==> src/rtl/calc_pkg.sv <==
// calc_pkg: key codes, FSM state encoding and helpers shared by the calculator
package calc_pkg;
   localparam logic [3:0] K_ADD = 4'd10;
   localparam logic [3:0] K_SUB = 4'd11;
   localparam logic [3:0] K_MUL = 4'd12;
   localparam logic [3:0] K_DIV = 4'd13;
   localparam logic [3:0] K_EQ  = 4'd14;
   localparam logic [3:0] K_CLR = 4'd15;
   localparam logic [2:0] ST_ENTER_A = 3'd0;
   localparam logic [2:0] ST_ENTER_B = 3'd1;
   localparam logic [2:0] ST_CALC    = 3'd2;
   localparam logic [2:0] ST_SHOW    = 3'd3;
   localparam logic [2:0] ST_ERROR   = 3'd4;
   typedef enum logic [1:0] {OP_ADD, OP_SUB, OP_MUL, OP_DIV} op_e;
   function automatic int pow10(input int n);
      int r = 1;
      for (int i = 0; i < n; i++) r = r * 10;
      return r;
   endfunction
   function automatic op_e key2op(input logic [3:0] k);
      return op_e'(2'(k - K_ADD));
   endfunction
endpackage

==> src/rtl/calc_if.sv <==
// calc_if: keypad strobe toward the engine, display and status back out
interface calc_if #(parameter int W = 14);
   logic         key_valid;
   logic [3:0]   key_code;
   logic [W-1:0] disp_value;
   logic         disp_neg;
   logic         err;
   logic         busy;
   logic         result_valid;
   modport master (output key_valid, key_code, input disp_value, disp_neg, err, busy, result_valid);
   modport slave  (input key_valid, key_code, output disp_value, disp_neg, err, busy, result_valid);
endinterface

==> src/rtl/calc_muldiv.sv <==
// calc_muldiv: iterative unsigned shift-add multiply / restoring divide, one bit per cycle
module calc_muldiv #(parameter int W = 14) (
   input  logic           clk,
   input  logic           rst_n,
   input  logic           start,
   input  logic           abort,
   input  logic           is_div,
   input  logic [W-1:0]   a,
   input  logic [W-1:0]   b,
   output logic           done,
   output logic [2*W-1:0] res
);
   localparam int CW = $clog2(W + 1);
   localparam logic [CW-1:0] LAST = CW'(W);
   logic           run_q, run_d, div_q, div_d, step, ge;
   logic [CW-1:0]  cnt_q, cnt_d;
   logic [W-1:0]   m_q, m_d, rem_q, rem_d;
   logic [2*W-1:0] acc_q, acc_d;
   logic [W:0]     sum, rs;
   assign done = run_q && cnt_q == LAST;
   assign res  = acc_q;
   // mul: acc = {partial, multiplier}; div: acc[W-1:0] = dividend shifting into quotient
   always_comb begin
      step  = run_q && !done;
      sum   = {1'b0, acc_q[2*W-1:W]} + (acc_q[0] ? {1'b0, m_q} : '0);
      rs    = {rem_q, acc_q[W-1]};
      ge    = rs >= {1'b0, m_q};
      run_d = abort ? 1'b0 : start ? 1'b1 : step;
      div_d = start ? is_div : div_q;
      m_d   = start ? (is_div ? b : a) : m_q;
      cnt_d = start ? '0 : step ? cnt_q + 1'b1 : cnt_q;
      rem_d = start ? '0 : (step && div_q) ? (ge ? W'(rs - {1'b0, m_q}) : rs[W-1:0]) : rem_q;
      acc_d = start ? {{W{1'b0}}, (is_div ? a : b)}
            : !step ? acc_q
            : div_q ? {{W{1'b0}}, acc_q[W-2:0], ge}
            : {sum, acc_q[W-1:1]};
   end
   always_ff @(posedge clk or negedge rst_n) begin
      if (!rst_n) begin
         run_q <= 1'b0;
         div_q <= 1'b0;
         cnt_q <= '0;
         m_q   <= '0;
         rem_q <= '0;
         acc_q <= '0;
      end else begin
         run_q <= run_d;
         div_q <= div_d;
         cnt_q <= cnt_d;
         m_q   <= m_d;
         rem_q <= rem_d;
         acc_q <= acc_d;
      end
   end
endmodule

==> src/rtl/calc_engine.sv <==
// calc_engine: keypad-driven sign-magnitude calculator FSM with chained operators
module calc_engine import calc_pkg::*; #(
   parameter int DIGITS = 4,
   parameter int W      = 14
) (
   input logic   clk,
   input logic   rst_n,
   calc_if.slave bus
);
   localparam int MAXV = pow10(DIGITS) - 1;
   localparam logic [W+3:0]   MAXV_E = (W+4)'(MAXV);
   localparam logic [2*W-1:0] MAXV_R = (2*W)'(MAXV);
   if ((64'd1 << W) <= 64'(MAXV)) begin : g_w_check
      $error("calc_engine: W too narrow for DIGITS");
   end
   logic [2:0]            state_q, state_d;
   logic [W-1:0]          a_q, a_d, b_q, b_d, disp_q, disp_d, acc_src;
   logic                  a_neg_q, a_neg_d, b_ent_q, b_ent_d, eq_q, eq_d;
   logic                  neg_q, neg_d, err_q, err_d, rv_q, rv_d;
   op_e                   op_q, op_d, nop_q, nop_d;
   logic                  kv_dig, kv_op, kv_eq, kv_clr, dig_ok, show_b;
   logic [W+3:0]          dig_new;
   logic signed [W+1:0]   sa, sb, as_sum;
   logic [W:0]            as_mag;
   logic [2*W-1:0]        r_mag, md_res;
   logic                  r_neg, r_err, md_op, calc_done, md_start, md_done;
   calc_muldiv #(.W(W)) u_md (
      .clk(clk), .rst_n(rst_n), .start(md_start), .abort(kv_clr), .is_div(op_q == OP_DIV),
      .a(a_q), .b(b_q), .done(md_done), .res(md_res)
   );
   always_comb begin
      kv_dig    = bus.key_valid && bus.key_code <= 4'd9;
      kv_op     = bus.key_valid && bus.key_code >= K_ADD && bus.key_code <= K_DIV;
      kv_eq     = bus.key_valid && bus.key_code == K_EQ;
      kv_clr    = bus.key_valid && bus.key_code == K_CLR;
      acc_src   = state_q == ST_ENTER_B ? b_q : state_q == ST_SHOW ? '0 : a_q;
      dig_new   = {1'b0, acc_src, 3'b0} + {3'b0, acc_src, 1'b0} + {{W{1'b0}}, bus.key_code};
      dig_ok    = dig_new <= MAXV_E;
      sa        = a_neg_q ? -$signed({2'b0, a_q}) : $signed({2'b0, a_q});
      sb        = $signed({2'b0, b_q});
      as_sum    = op_q == OP_SUB ? sa - sb : sa + sb;
      as_mag    = as_sum[W+1] ? (W+1)'(-as_sum) : as_sum[W:0];
      md_op     = op_q == OP_MUL || op_q == OP_DIV;
      r_mag     = op_q == OP_MUL ? md_res
                : op_q == OP_DIV ? {{W{1'b0}}, md_res[W-1:0]}
                : {{(W-1){1'b0}}, as_mag};
      r_neg     = (md_op ? a_neg_q : as_sum[W+1]) && r_mag != '0;
      r_err     = r_mag > MAXV_R || (op_q == OP_DIV && b_q == '0);
      calc_done = md_op ? md_done : 1'b1;
      state_d   = state_q;
      a_d       = a_q;
      a_neg_d   = a_neg_q;
      b_d       = b_q;
      b_ent_d   = b_ent_q;
      op_d      = op_q;
      nop_d     = nop_q;
      eq_d      = eq_q;
      rv_d      = 1'b0;
      md_start  = 1'b0;
      if (kv_clr) begin
         state_d = ST_ENTER_A;
         a_d     = '0;
         a_neg_d = 1'b0;
         b_d     = '0;
         b_ent_d = 1'b0;
         op_d    = OP_ADD;
         nop_d   = OP_ADD;
         eq_d    = 1'b0;
      end else begin
         case (state_q)
            ST_ENTER_A, ST_SHOW: begin
               if (kv_dig && dig_ok) begin
                  a_d     = dig_new[W-1:0];
                  a_neg_d = 1'b0;
                  state_d = ST_ENTER_A;
               end else if (kv_op) begin
                  op_d    = key2op(bus.key_code);
                  b_d     = '0;
                  b_ent_d = 1'b0;
                  state_d = ST_ENTER_B;
               end
            end
            ST_ENTER_B: begin
               if (kv_dig && dig_ok) begin
                  b_d     = dig_new[W-1:0];
                  b_ent_d = 1'b1;
               end else if (kv_op || kv_eq) begin
                  eq_d     = kv_eq;
                  nop_d    = key2op(bus.key_code);
                  md_start = md_op;
                  state_d  = ST_CALC;
               end
            end
            ST_CALC: begin
               if (calc_done) begin
                  rv_d = 1'b1;
                  if (r_err) state_d = ST_ERROR;
                  else begin
                     a_d     = r_mag[W-1:0];
                     a_neg_d = r_neg;
                     b_d     = '0;
                     b_ent_d = 1'b0;
                     op_d    = nop_q;
                     state_d = eq_q ? ST_SHOW : ST_ENTER_B;
                  end
               end
            end
            default: ;
         endcase
      end
      // B is shown only once its first digit arrives; otherwise A (entry or last result)
      show_b = state_d == ST_ENTER_B && b_ent_d;
      disp_d = state_d == ST_ERROR ? '0 : state_d == ST_CALC ? disp_q : show_b ? b_d : a_d;
      neg_d  = state_d == ST_ERROR ? 1'b0 : state_d == ST_CALC ? neg_q : !show_b && a_neg_d && a_d != '0;
      err_d  = state_d == ST_ERROR;
   end
   always_ff @(posedge clk or negedge rst_n) begin
      if (!rst_n) begin
         state_q <= ST_ENTER_A;
         a_q     <= '0;
         a_neg_q <= 1'b0;
         b_q     <= '0;
         b_ent_q <= 1'b0;
         op_q    <= OP_ADD;
         nop_q   <= OP_ADD;
         eq_q    <= 1'b0;
         disp_q  <= '0;
         neg_q   <= 1'b0;
         err_q   <= 1'b0;
         rv_q    <= 1'b0;
      end else begin
         state_q <= state_d;
         a_q     <= a_d;
         a_neg_q <= a_neg_d;
         b_q     <= b_d;
         b_ent_q <= b_ent_d;
         op_q    <= op_d;
         nop_q   <= nop_d;
         eq_q    <= eq_d;
         disp_q  <= disp_d;
         neg_q   <= neg_d;
         err_q   <= err_d;
         rv_q    <= rv_d;
      end
   end
   assign bus.disp_value   = disp_q;
   assign bus.disp_neg     = neg_q;
   assign bus.err          = err_q;
   assign bus.busy         = state_q == ST_CALC;
   assign bus.result_valid = rv_q;
endmodule
==> src/flat_wrapper.sv <==
// flat-port wrapper written by rule: the top's interface ports become plain ports
module calc_engine_flat import calc_pkg::*;
#(
   parameter int DIGITS = 4,
   parameter int W      = 14
)
  (clk, rst_n, bus_key_valid, bus_key_code, bus_disp_value, bus_disp_neg, bus_err, bus_busy, bus_result_valid);
  calc_if #(.W(W)) bus_i ();
  input logic clk;
  input logic rst_n;
  input wire logic [$bits(bus_i.key_valid)-1:0] bus_key_valid;
  input wire logic [$bits(bus_i.key_code)-1:0] bus_key_code;
  output wire logic [$bits(bus_i.disp_value)-1:0] bus_disp_value;
  output wire logic [$bits(bus_i.disp_neg)-1:0] bus_disp_neg;
  output wire logic [$bits(bus_i.err)-1:0] bus_err;
  output wire logic [$bits(bus_i.busy)-1:0] bus_busy;
  output wire logic [$bits(bus_i.result_valid)-1:0] bus_result_valid;
  assign bus_i.key_valid = bus_key_valid;
  assign bus_i.key_code = bus_key_code;
  assign bus_disp_value = bus_i.disp_value;
  assign bus_disp_neg = bus_i.disp_neg;
  assign bus_err = bus_i.err;
  assign bus_busy = bus_i.busy;
  assign bus_result_valid = bus_i.result_valid;
  calc_engine #(.DIGITS(DIGITS), .W(W)) u_core (.clk(clk), .rst_n(rst_n), .bus(bus_i));
endmodule
==> config.mk <==
export PLATFORM = asap7
export DESIGN_NAME = calc_engine_flat
export DESIGN_NICKNAME = d
export VERILOG_FILES = /design/src/rtl/calc_pkg.sv /design/src/rtl/calc_if.sv /design/src/rtl/calc_muldiv.sv /design/src/rtl/calc_engine.sv /design/src/flat_wrapper.sv
export SDC_FILE = /design/constraint.sdc
export NUM_CORES = 1
export LEC_CHECK = 0
export ABC_CLOCK_PERIOD_IN_PS = 1620
export BUFFER_PORTS_ARGS = -buffer_cell BUFx2_ASAP7_75t_R
export CAP_MARGIN = 25
export CORE_ASPECT_RATIO = 1.5
export CORE_MARGIN = 2
export CORE_UTILIZATION = 60
export CORNER = TC
export DETAILED_ROUTE_END_ITERATION = 8
export PLACE_DENSITY = 0.79
export SYNTH_ARGS = -nofsm -noshare
export SYNTH_HDL_FRONTEND = slang
export SYNTH_SLANG_ARGS = --single-unit
==> constraint.sdc <==
# times in ps, capacitances in fF
create_clock -name clk -period 1620 [get_ports clk]
set_input_delay 162 -clock clk [delete_from_list [all_inputs] [get_ports clk]]
set_output_delay 162 -clock clk [all_outputs]
set_load 1 [all_outputs]
==> results.json, run 1 <==
{
  "cts_hold_buf": 0,
  "fmax_mhz": 846,
  "fin_crit_ps": 1182,
  "vias": 13500,
  "grt_use_total_pct": 10.7,
  "drt_iter0_drc": 424,
  "synthXorXnorAreaFrac_pct": 10.6,
  "post-cts-setup-buffers": 0,
  "crit_top_cell": "FAx1",
  "clockRootBuffer": "BUFx4",
  "start_util_pct": 61.2,
  "die_h_um": 25.4,
  "synth_comb_area_leader": "compound AO/OA/AOI/OAI gates",
  "hpwlAfterDp_um": 3310,
  "dieArea_um2": 464,
  "async_reset_ff_share_pct": 100,
  "antenna_left": 0,
  "layout-drive-gt1-share_pct": 37.4,
  "relSlewSlack_pct": 24.5,
  "place.gp.congestion": 0.622,
  "critPathLaunchType": "register",
  "worstPathArrival_ps": 1246,
  "avgRoutedWirePerCell_um": 2.62,
  "drt_wl_total_um": 4240,
  "grt_start_max_net_pins": 61,
  "crit_type": "register to register",
  "cp_slowest_cell": "INVx1",
  "holdCritPathClass": "register to register",
  "wl_m2_um": 1260,
  "yosys.area.top_type_share_pct": 24.2,
  "wl_m3_um": 2430,
  "min_from": "u_core.u_md.res[27]$_DFFE_PN0P_",
  "slew_violations": 0,
  "synth_fa_ha_area_share_pct": 4.92,
  "yosys_warnings": 1,
  "drv_cap": 0,
  "synth_compound_area_share_pct": 32.7,
  "rsz0062_at_grt": "false",
  "setup_viol": 0,
  "grt_pass1_wl_um": 6450,
  "core_um2": 299,
  "yosysTopAreaCell": "DFFASRHQNx1",
  "top_layer_used": "M5",
  "path_max_fanout": 42,
  "crit_buf_inv": 2,
  "ys_top_cells_by_area": "DFFASRHQNx1, XNOR2x2, AO31x2, AO21x1, BUFx2",
  "cts_tree": "done",
  "die_x_um": 18.3,
  "syn_inst": 1401,
  "numPortBuffers": 24,
  "crit_required_ps": 1684,
  "tns_ps": 0,
  "numCtsBuffers": 17,
  "fin_util_pct": 63.8,
  "end_kind": "register",
  "worstSetupStartpoint": "u_core.state_q[2]$_DFF_PN0_",
  "cts_max_level": 4,
  "ys.flop_type": "DFFASRHQNx1",
  "status": "finished, final reports clean",
  "grt_pass1_vias": 12300,
  "m4_length_um": 359,
  "hold_violations": 0,
  "skew_ps": 7.21,
  "vias_per_cell": 8.34,
  "clk_path_buf_depth": 2,
  "final_nets": 1471,
  "cts_resized": 0,
  "synth_seq_area_share_pct": 24.2,
  "boundaryPins": 25,
  "fp-row-count": 78,
  "synth_cell_types": 48,
  "period_share_pct": 73.0,
  "drtPass1Iterations": 4,
  "ys_ff_latch": 117,
  "fillers": 1546,
  "tightestPinTransition_ps": 242,
  "cts_sinks": 117,
  "crit_family": "simple AND/OR/NAND/NOR gates",
  "syn_to_final_growth_pct": 4.22,
  "post-route-drc-count": 0,
  "r2r-start": "u_core.state_q[2]$_DFF_PN0_",
  "clk_pin_slew_ps": 16,
  "grt-ovfl-total": 0,
  "synth_area_um2": 183,
  "yosys.area_share.simple_pct": 19.2,
  "crit_path_max_incr_delay_ps": 118,
  "path_cells": "INVx1 -> OR3x1 -> OAI22x1 -> FAx1 -> FAx1 -> OA31x2 -> OA21x2 -> AOI21x1 -> FAx1 -> OR4x1 -> AND4x1 -> OR3x1 -> AOI211x1 -> BUFx3 -> OA211x2 -> OA31x2 -> OR5x1 -> NOR2x1 -> OR4x1 -> AOI22x1",
  "clk_latency_ps": 86,
  "antenna-diode-count": 0,
  "synth_area_per_cell_um2": 0.131
}
## layer usage
| layer | up-vias | global-route usage [%] |
|---|---|---|
| M1 | 4900 | - |
| M2 | 7595 | 20.0 |
| M3 | 859 | 25.9 |
| M4 | 108 | 1.78 |
| M5 | 0 | 3.49 |
| M6 | 0 | 0 |
| M7 | - | 0 |
## cells in the mapped netlist (30+ instances only)
library cell,count
NOR2x1,42
AO21x1,116
MAJx2,39
XNOR2x2,101
AO31x2,51
INVx1,132
BUFx2,114
DFFASRHQNx1,117
OR3x1,37
OA211x2,66
AND3x1,49
AND2x2,55
NAND2x1,93
AO32x1,30
OA21x2,81
OR2x2,39
## worst paths after layout
path | cells past startpoint | end | slack, ps
min reg2reg | 1 | u_core.u_md.res[27]$_DFFE_PN0P_ | 67
max in group asynchronous | 2 | u_core.u_md.res[2]$_DFFE_PN0P_ | 1362
min | 1 | u_core.u_md.res[27]$_DFFE_PN0P_ | 67
min in group asynchronous | 1 | u_core.u_md.res[8]$_DFFE_PN0P_ | 90
max reg2reg | 20 | u_core.bus.disp_neg$_DFFE_PN0P_ | 438
max | 20 | u_core.bus.disp_neg$_DFFE_PN0P_ | 438
## per-stage QoR
| step | std cells | hold slack [ps] | setup WS [ps] | cell area, um^2 |
|---|---|---|---|---|
| after floorplan | 1517 | 61.7 | 671 | 188 |
| after global placement | 1582 | 64.2 | 491 | 186 |
| after detailed placement | 1582 | 65.5 | 473 | 186 |
| after CTS | 1614 | 65.7 | 471 | 191 |
| after global routing | 1614 | 67.6 | 411 | 191 |
| final | 1614 | 66.8 | 438 | 191 |
## final cells by class
class,instances,area (um^2),share of cell area (%)
Timing Repair Buffer,32,2.46,1.29
Sequential cell,117,44.4,23.3
Clock buffer,23,4.14,2.17
Tap cell,156,4.55,2.39
Tie cell,117,5.12,2.68
Multi-Input combinational cell,1027,123,64.7
Clock inverter,9,0.846,0.443
Inverter,133,5.83,3.06
## placed cells by master (no fill, tap or decap), types with 42 or more instances in the layout
cell,count
INVx1,132
DFFASRHQNx1,117
TIEHIx1,117
AO21x1,116
XNOR2x2,101
NAND2x1,93
OA21x2,81
OA211x2,66
AND2x2,55
AO31x2,51
AND3x1,49
NOR2x1,42
## kinds of logic (layout without fill, tap and decap cells)
logic type / count (synthesis) / count (layout)
AOI/OAI and AO/OA: 466 / 466
and+or+nand+nor: 382 / 382
buffers and inverters: 256 / 197
xor gates and xnor gates: 121 / 121
DFF: 117 / 117
adders and majority gates: 58 / 58
other: 1 / 117
## sequential cells by signal, indices dropped and copies added (netlist names), 2 cells and up
register	count
u_core.u_md.rem_q	14
u_core.u_md.res	28
u_core.u_md.cnt_q	4
u_core.a_q	14
u_core.op_q	2
u_core.u_md.m_q	14
u_core.state_q	3
u_core.nop_q	2
u_core.bus.disp_value	14
u_core.b_q	14
Power of run 1 is not shown: default switching activity piles up to over one toggle a cycle in this logic, so the estimate is an artifact.
==> run 2: changes to the inputs <==
ABC_AREA = 1   (was not set)
ABC_CLOCK_PERIOD_IN_PS = 1175   (was 1620)
clock period = 1175 ps   (was 1620 ps; I/O delays follow)
==> run 2 against run 1 <==
Net effect: cell count up 8.7%; worst hold slack worse by 9.3 ps; maximum frequency grew 5.4%; count of clock-buffer cells in the layout shrank 4; routed wire length increased by 0.61%; global-route usage rose by 0.83 points; largest cell class unchanged; utilization grew 1.6 points; non-clock buffer count shrank 1; register-to-register slack got worse by 380 ps; cell area down 0.75%; critical path depth increased by 18; synthesized cell count grew 5.9%; critical endpoint is now u_core.bus.disp_value[3]$_DFFE_PN0P_.
==> results.json, run 2 <==
{
  "rsz0062_at_grt": "false",
  "tightestPinTransition_ps": 268,
  "grt_start_max_net_pins": 60,
  "hold_violations": 0,
  "end_kind": "register",
  "fin_crit_ps": 1121,
  "yosysTopAreaCell": "DFFASRHQNx1",
  "ys_top_cells_by_area": "DFFASRHQNx1, NAND2x1, NOR2x1, XOR2x2, OAI21x1",
  "antenna-diode-count": 0,
  "status": "finished, final reports clean",
  "reg2regPathDepth": 38,
  "skew_ps": 7.56,
  "start_util_pct": 61.1,
  "synth_area_um2": 177,
  "worstSetupStartpoint": "u_core.op_q[1]$_DFFE_PN0P_",
  "crit_type": "register to register",
  "layout-drive-gt1-share_pct": 20.2,
  "drt_iter0_drc": 432,
  "cts_resized": 0,
  "boundaryPins": 25,
  "post-route-drc-count": 0,
  "holdCritPathClass": "primary input to async pin",
  "clk_latency_ps": 90,
  "vias_per_cell": 7.59,
  "fp-row-count": 77,
  "crit_path_end": "u_core.bus.disp_value[3]$_DFFE_PN0P_",
  "crit_path_max_incr_delay_ps": 73,
  "path_max_fanout": 25,
  "drtPass1Iterations": 4,
  "drt_wl_total_um": 4260,
  "final_common_cell": "INVx1",
  "cts_hold_buf": 0,
  "yosys_warnings": 1,
  "critPathLaunchType": "register",
  "fmax_mhz": 892,
  "antenna_left": 0,
  "clk_path_buf_depth": 2,
  "syn_to_final_growth_pct": 6.96,
  "clockRootBuffer": "BUFx4",
  "use_m3_pct": 27.3,
  "tns_ps": 0,
  "avgRoutedWirePerCell_um": 2.43,
  "m2_usage_pct": 21.9,
  "r2r_setup_slack_ps": 54,
  "yosys.area.top_type_share_pct": 25.1,
  "synth_area_per_cell_um2": 0.119,
  "ys_ff_latch": 117,
  "vias": 13300,
  "slew_violations": 0,
  "die_h_um": 25.0,
  "final_nets": 1614,
  "grt_pass1_vias": 12100,
  "ys.flop_type": "DFFASRHQNx1",
  "cts_tree": "done",
  "grt-ovfl-total": 0,
  "grt_pass1_wl_um": 6550,
  "synth_most_common_cell": "INVx1",
  "syn_inst": 1484,
  "hpwlAfterDp_um": 3420,
  "relSlewSlack_pct": 16.3,
  "fillers": 1533,
  "period_share_pct": 95.4,
  "top_usage_layer": "M3",
  "grt_use_total_pct": 11.5,
  "numCtsBuffers": 17,
  "cts_sinks": 117,
  "core_um2": 290,
  "post-cts-setup-buffers": 0,
  "die_x_um": 18.0,
  "r2r-end": "u_core.bus.disp_value[3]$_DFFE_PN0P_",
  "worstPathArrival_ps": 1186,
  "cts_max_level": 4,
  "setup_viol": 0,
  "clk_pin_slew_ps": 15,
  "dieArea_um2": 451,
  "r2r-start": "u_core.op_q[1]$_DFFE_PN0P_",
  "cp_slowest_cell": "OAI21x1",
  "synth_common_cells": "INVx1, NAND2x1, NOR2x1",
  "synth_cell_types": 46,
  "layout_common_cells": "INVx1, NAND2x1, NOR2x1",
  "numPortBuffers": 24,
  "place.gp.congestion": 0.682,
  "synth_seq_area_share_pct": 25.1,
  "crit_top_cell": "NOR2x1",
  "crit_required_ps": 1240,
  "fin_util_pct": 65.3,
  "drv_cap": 0,
  "largest_register_ffs": 28,
  "grtUsagem4_pct": 2.35,
  "async_reset_ff_share_pct": 100
}
-- run 2: cell count changes in the layout (fill, tap and decap cells not counted), sizes merged, moves of 35 or more --
cell,change
AOI21,+75
OA21,-53
AO31,-50
OA211,-45
XOR2,+55
NOR2,+124
INV,+120
OAI21,+66
XNOR2,-70
NAND2,+83
MAJ,-35
-- run 2: worst max-delay path, delay by kind of cell, from the launching register on --
| kind | cells | cell delay, ps |
|---|---|---|
| adders and majority gates | 2 | 53 |
| AOI/OAI and AO/OA | 13 | 343 |
| buffers and inverters | 8 | 239 |
| DFF | 1 | 72 |
| xor gates and xnor gates | 1 | 42 |
| and+or+nand+nor | 14 | 322 |
-- run 2: cells by family (layout without fill, tap and decap cells) --
family / count (synthesis) / count (layout) / share of synthesized area (%)
buffers and inverters: 313 / 314 / 9.16
AND/OR/NAND/NOR: 505 / 505 / 27.2
adder cells (fa/ha/maj): 23 / 23 / 2.49
AO/OA/AOI/OAI: 419 / 419 / 26.4
flip-flops: 117 / 117 / 25.1
XOR/XNOR: 106 / 106 / 9.65
other: 1 / 117 / 0.0247
-- run 2: area by class of cell --
class,count,area (um^2),area share (%)
tap,154,4.49,2.37
multi-input combinational,1053,116,61.5
clock inverter,13,1.62,0.855
inverter,251,11.4,6.00
clock buffer,19,3.62,1.91
sequential,117,44.4,23.4
tie,117,5.12,2.70
timing repair buffer,31,2.38,1.26
-- run 2: worst min-delay path by stage --
stage,slack [ps],to
finish,57,u_core.bus.disp_value[11]$_DFFE_PN0P_
CTS,58,u_core.bus.disp_value[3]$_DFFE_PN0P_
global route,59,u_core.bus.disp_value[12]$_DFFE_PN0P_
global placement,58,u_core.nop_q[0]$_DFFE_PN0P_
detailed placement,58,u_core.bus.disp_value[3]$_DFFE_PN0P_
floorplan,56,u_core.bus.disp_value[1]$_DFFE_PN0P_
-- run 2: per-layer routing --
metal,routed length [um],up-vias
M6,0,2
M1,-,4905
M5,176,2
M4,418,115
M7,6,-
M2,1210,7374
M3,2450,922
-- run 2: through the flow --
step           hold slack, ps  cells  area [um^2]  worst slack, ps
2_1_floorplan            55.8   1600          182              236
3_3_place_gp             58.2   1723          184             95.1
3_5_place_dp             57.7   1723          184             75.5
4_1_cts                  58.0   1755          189             77.5
5_1_grt                  59.1   1755          189             16.7
6_report                 57.5   1755          189             54.1
Power of run 2 is left out for the same reason.
==> run 3: changes to the inputs <==
RECOVER_POWER = 100   (was not set)
==> run 3 against run 2 <==
Net effect: via count increased by 0.32%; maximum frequency decreased by 0.19%; clock skew decreased by 0.49 ps; critical path depth unchanged; sequential share of layout area about the same; worst hold slack improved by 0.30 ps; utilization about the same; critical path type unchanged.
==> results.json, run 3 (synthesis gave the netlist of run 2 again) <==
{
  "grt-ovfl-total": 0,
  "avgRoutedWirePerCell_um": 2.43,
  "drv_cap": 0,
  "tightestPinTransition_ps": 302,
  "die_x_um": 18.0,
  "final_common_cell": "INVx1",
  "path_max_fanout": 25,
  "clockRootBuffer": "BUFx4",
  "vias": 13400,
  "antenna-diode-count": 0,
  "clk_latency_ps": 90,
  "place.gp.congestion": 0.682,
  "end_kind": "register",
  "reg2regPathDepth": 38,
  "grt_pass1_wl_um": 6550,
  "cts_sinks": 117,
  "start_util_pct": 61.1,
  "period_share_pct": 95.6,
  "clk_path_buf_depth": 2,
  "largest_register_ffs": 28,
  "drtPass1Iterations": 6,
  "layout_common_cells": "INVx1, NAND2x1, NOR2x1",
  "hpwlAfterDp_um": 3420,
  "cp_slowest_cell": "OAI21x1",
  "drt_wl_total_um": 4270,
  "worstPathArrival_ps": 1188,
  "rsz0062_at_grt": "false",
  "min_from": "u_core.bus.disp_value[3]$_DFFE_PN0P_",
  "status": "finished, final reports clean",
  "grt_start_max_net_pins": 60,
  "hold_violations": 0,
  "min_path_cells": 1,
  "cts_max_level": 4,
  "numPortBuffers": 24,
  "numCtsBuffers": 17,
  "layout-drive-gt1-share_pct": 20.2,
  "die_h_um": 25.0,
  "holdCritPathClass": "register to register",
  "post-cts-setup-buffers": 0,
  "final_nets": 1614,
  "drt_iter0_drc": 406,
  "dp.cells": 1723,
  "tns_ps": 0,
  "cts_tree": "done",
  "r2r-start": "u_core.op_q[1]$_DFFE_PN0P_",
  "crit_type": "register to register",
  "fp-row-count": 77,
  "syn_to_final_growth_pct": 6.95,
  "grt_pass1_vias": 12100,
  "post-route-drc-count": 0,
  "clk_pin_slew_ps": 17,
  "skew_ps": 7.08,
  "crit_path_max_incr_delay_ps": 73,
  "finalNonFillerCells": 1755,
  "boundaryPins": 25,
  "holdPathEnd": "u_core.bus.disp_value[3]$_DFFE_PN0P_",
  "core_um2": 290,
  "fin_crit_ps": 1123,
  "slew_violations": 0,
  "fmax_mhz": 890,
  "antenna_left": 0,
  "cts_resized": 0,
  "crit_top_cell": "NOR2x1",
  "critPathLaunchType": "register",
  "setup_viol": 0,
  "cts_hold_buf": 0,
  "crit_required_ps": 1240,
  "r2r_setup_slack_ps": 52,
  "grt_use_total_pct": 11.5,
  "vias_per_cell": 7.61,
  "r2r-end": "u_core.bus.disp_value[3]$_DFFE_PN0P_",
  "dieArea_um2": 451,
  "relSlewSlack_pct": 5.48
}
[run 3: cell count changes in the layout (fill, tap and decap cells not counted)]
| cell | previous run | this run |
|---|---|---|
| BUFx2 | 24 | 26 |
| BUFx3 | 8 | 6 |
[run 3: how the worst max path moves through the flow]
stage                                from                              endpoint  slack (ps)  cells after the start
2_1_floorplan  u_core.op_q[1]$_DFFE_PN0P_  u_core.bus.disp_value[1]$_DFFE_PN0P_         236                     38
3_3_place_gp   u_core.op_q[1]$_DFFE_PN0P_  u_core.bus.disp_value[2]$_DFFE_PN0P_          95                     38
3_5_place_dp   u_core.op_q[1]$_DFFE_PN0P_  u_core.bus.disp_value[7]$_DFFE_PN0P_          75                     38
4_1_cts        u_core.op_q[1]$_DFFE_PN0P_  u_core.bus.disp_value[7]$_DFFE_PN0P_          78                     38
5_1_grt        u_core.op_q[1]$_DFFE_PN0P_  u_core.bus.disp_value[5]$_DFFE_PN0P_          17                     38
6_report       u_core.op_q[1]$_DFFE_PN0P_  u_core.bus.disp_value[3]$_DFFE_PN0P_          52                     38
[run 3: final cells by class]
| type | count | area [um^2] |
|---|---|---|
| tie cells | 117 | 5.12 |
| well taps | 154 | 4.49 |
| multi-input cells | 1053 | 116 |
| clock buffers | 19 | 3.62 |
| clock inverters | 13 | 1.62 |
| repair buffers | 31 | 2.35 |
| flip-flops and latches | 117 | 44.4 |
| inverters | 251 | 11.4 |
| fillers | 1535 | 100 |
[run 3: critical path, delay by kind of cell (launching register included)]
| kind | cells | cell delay [ps] |
|---|---|---|
| buffers and inverters | 8 | 241 |
| xor gates and xnor gates | 1 | 42 |
| DFF | 1 | 72 |
| and+or+nand+nor | 14 | 321 |
| AOI/OAI and AO/OA | 13 | 343 |
| adders and majority gates | 2 | 54 |
[run 3: stage by stage]
| step | setup WS, ps | util [%] | instance area, um^2 | hold WS [ps] |
|---|---|---|---|---|
| floorplan | 236 | - | 182 | 55.8 |
| global placement | 95.1 | 63.5 | 184 | 58.2 |
| detailed placement | 75.5 | 63.5 | 184 | 57.7 |
| CTS | 77.5 | 65.3 | 189 | 58.0 |
| global route | 16.7 | 65.3 | 189 | 59.1 |
| finish | 52.0 | 65.3 | 189 | 57.8 |
[run 3: per-layer routing]
layer  wire length, um  vias to the layer above  GRT usage [%]
M3                2460                      937           27.3
M7                   6                        -          0.150
M5                 178                        2           3.70
M2                1220                     7404           21.9
M6                   0                        2              0
M1                   -                     4907              -
M4                 410                      111           2.35
Power of run 3 is left out for the same reason.
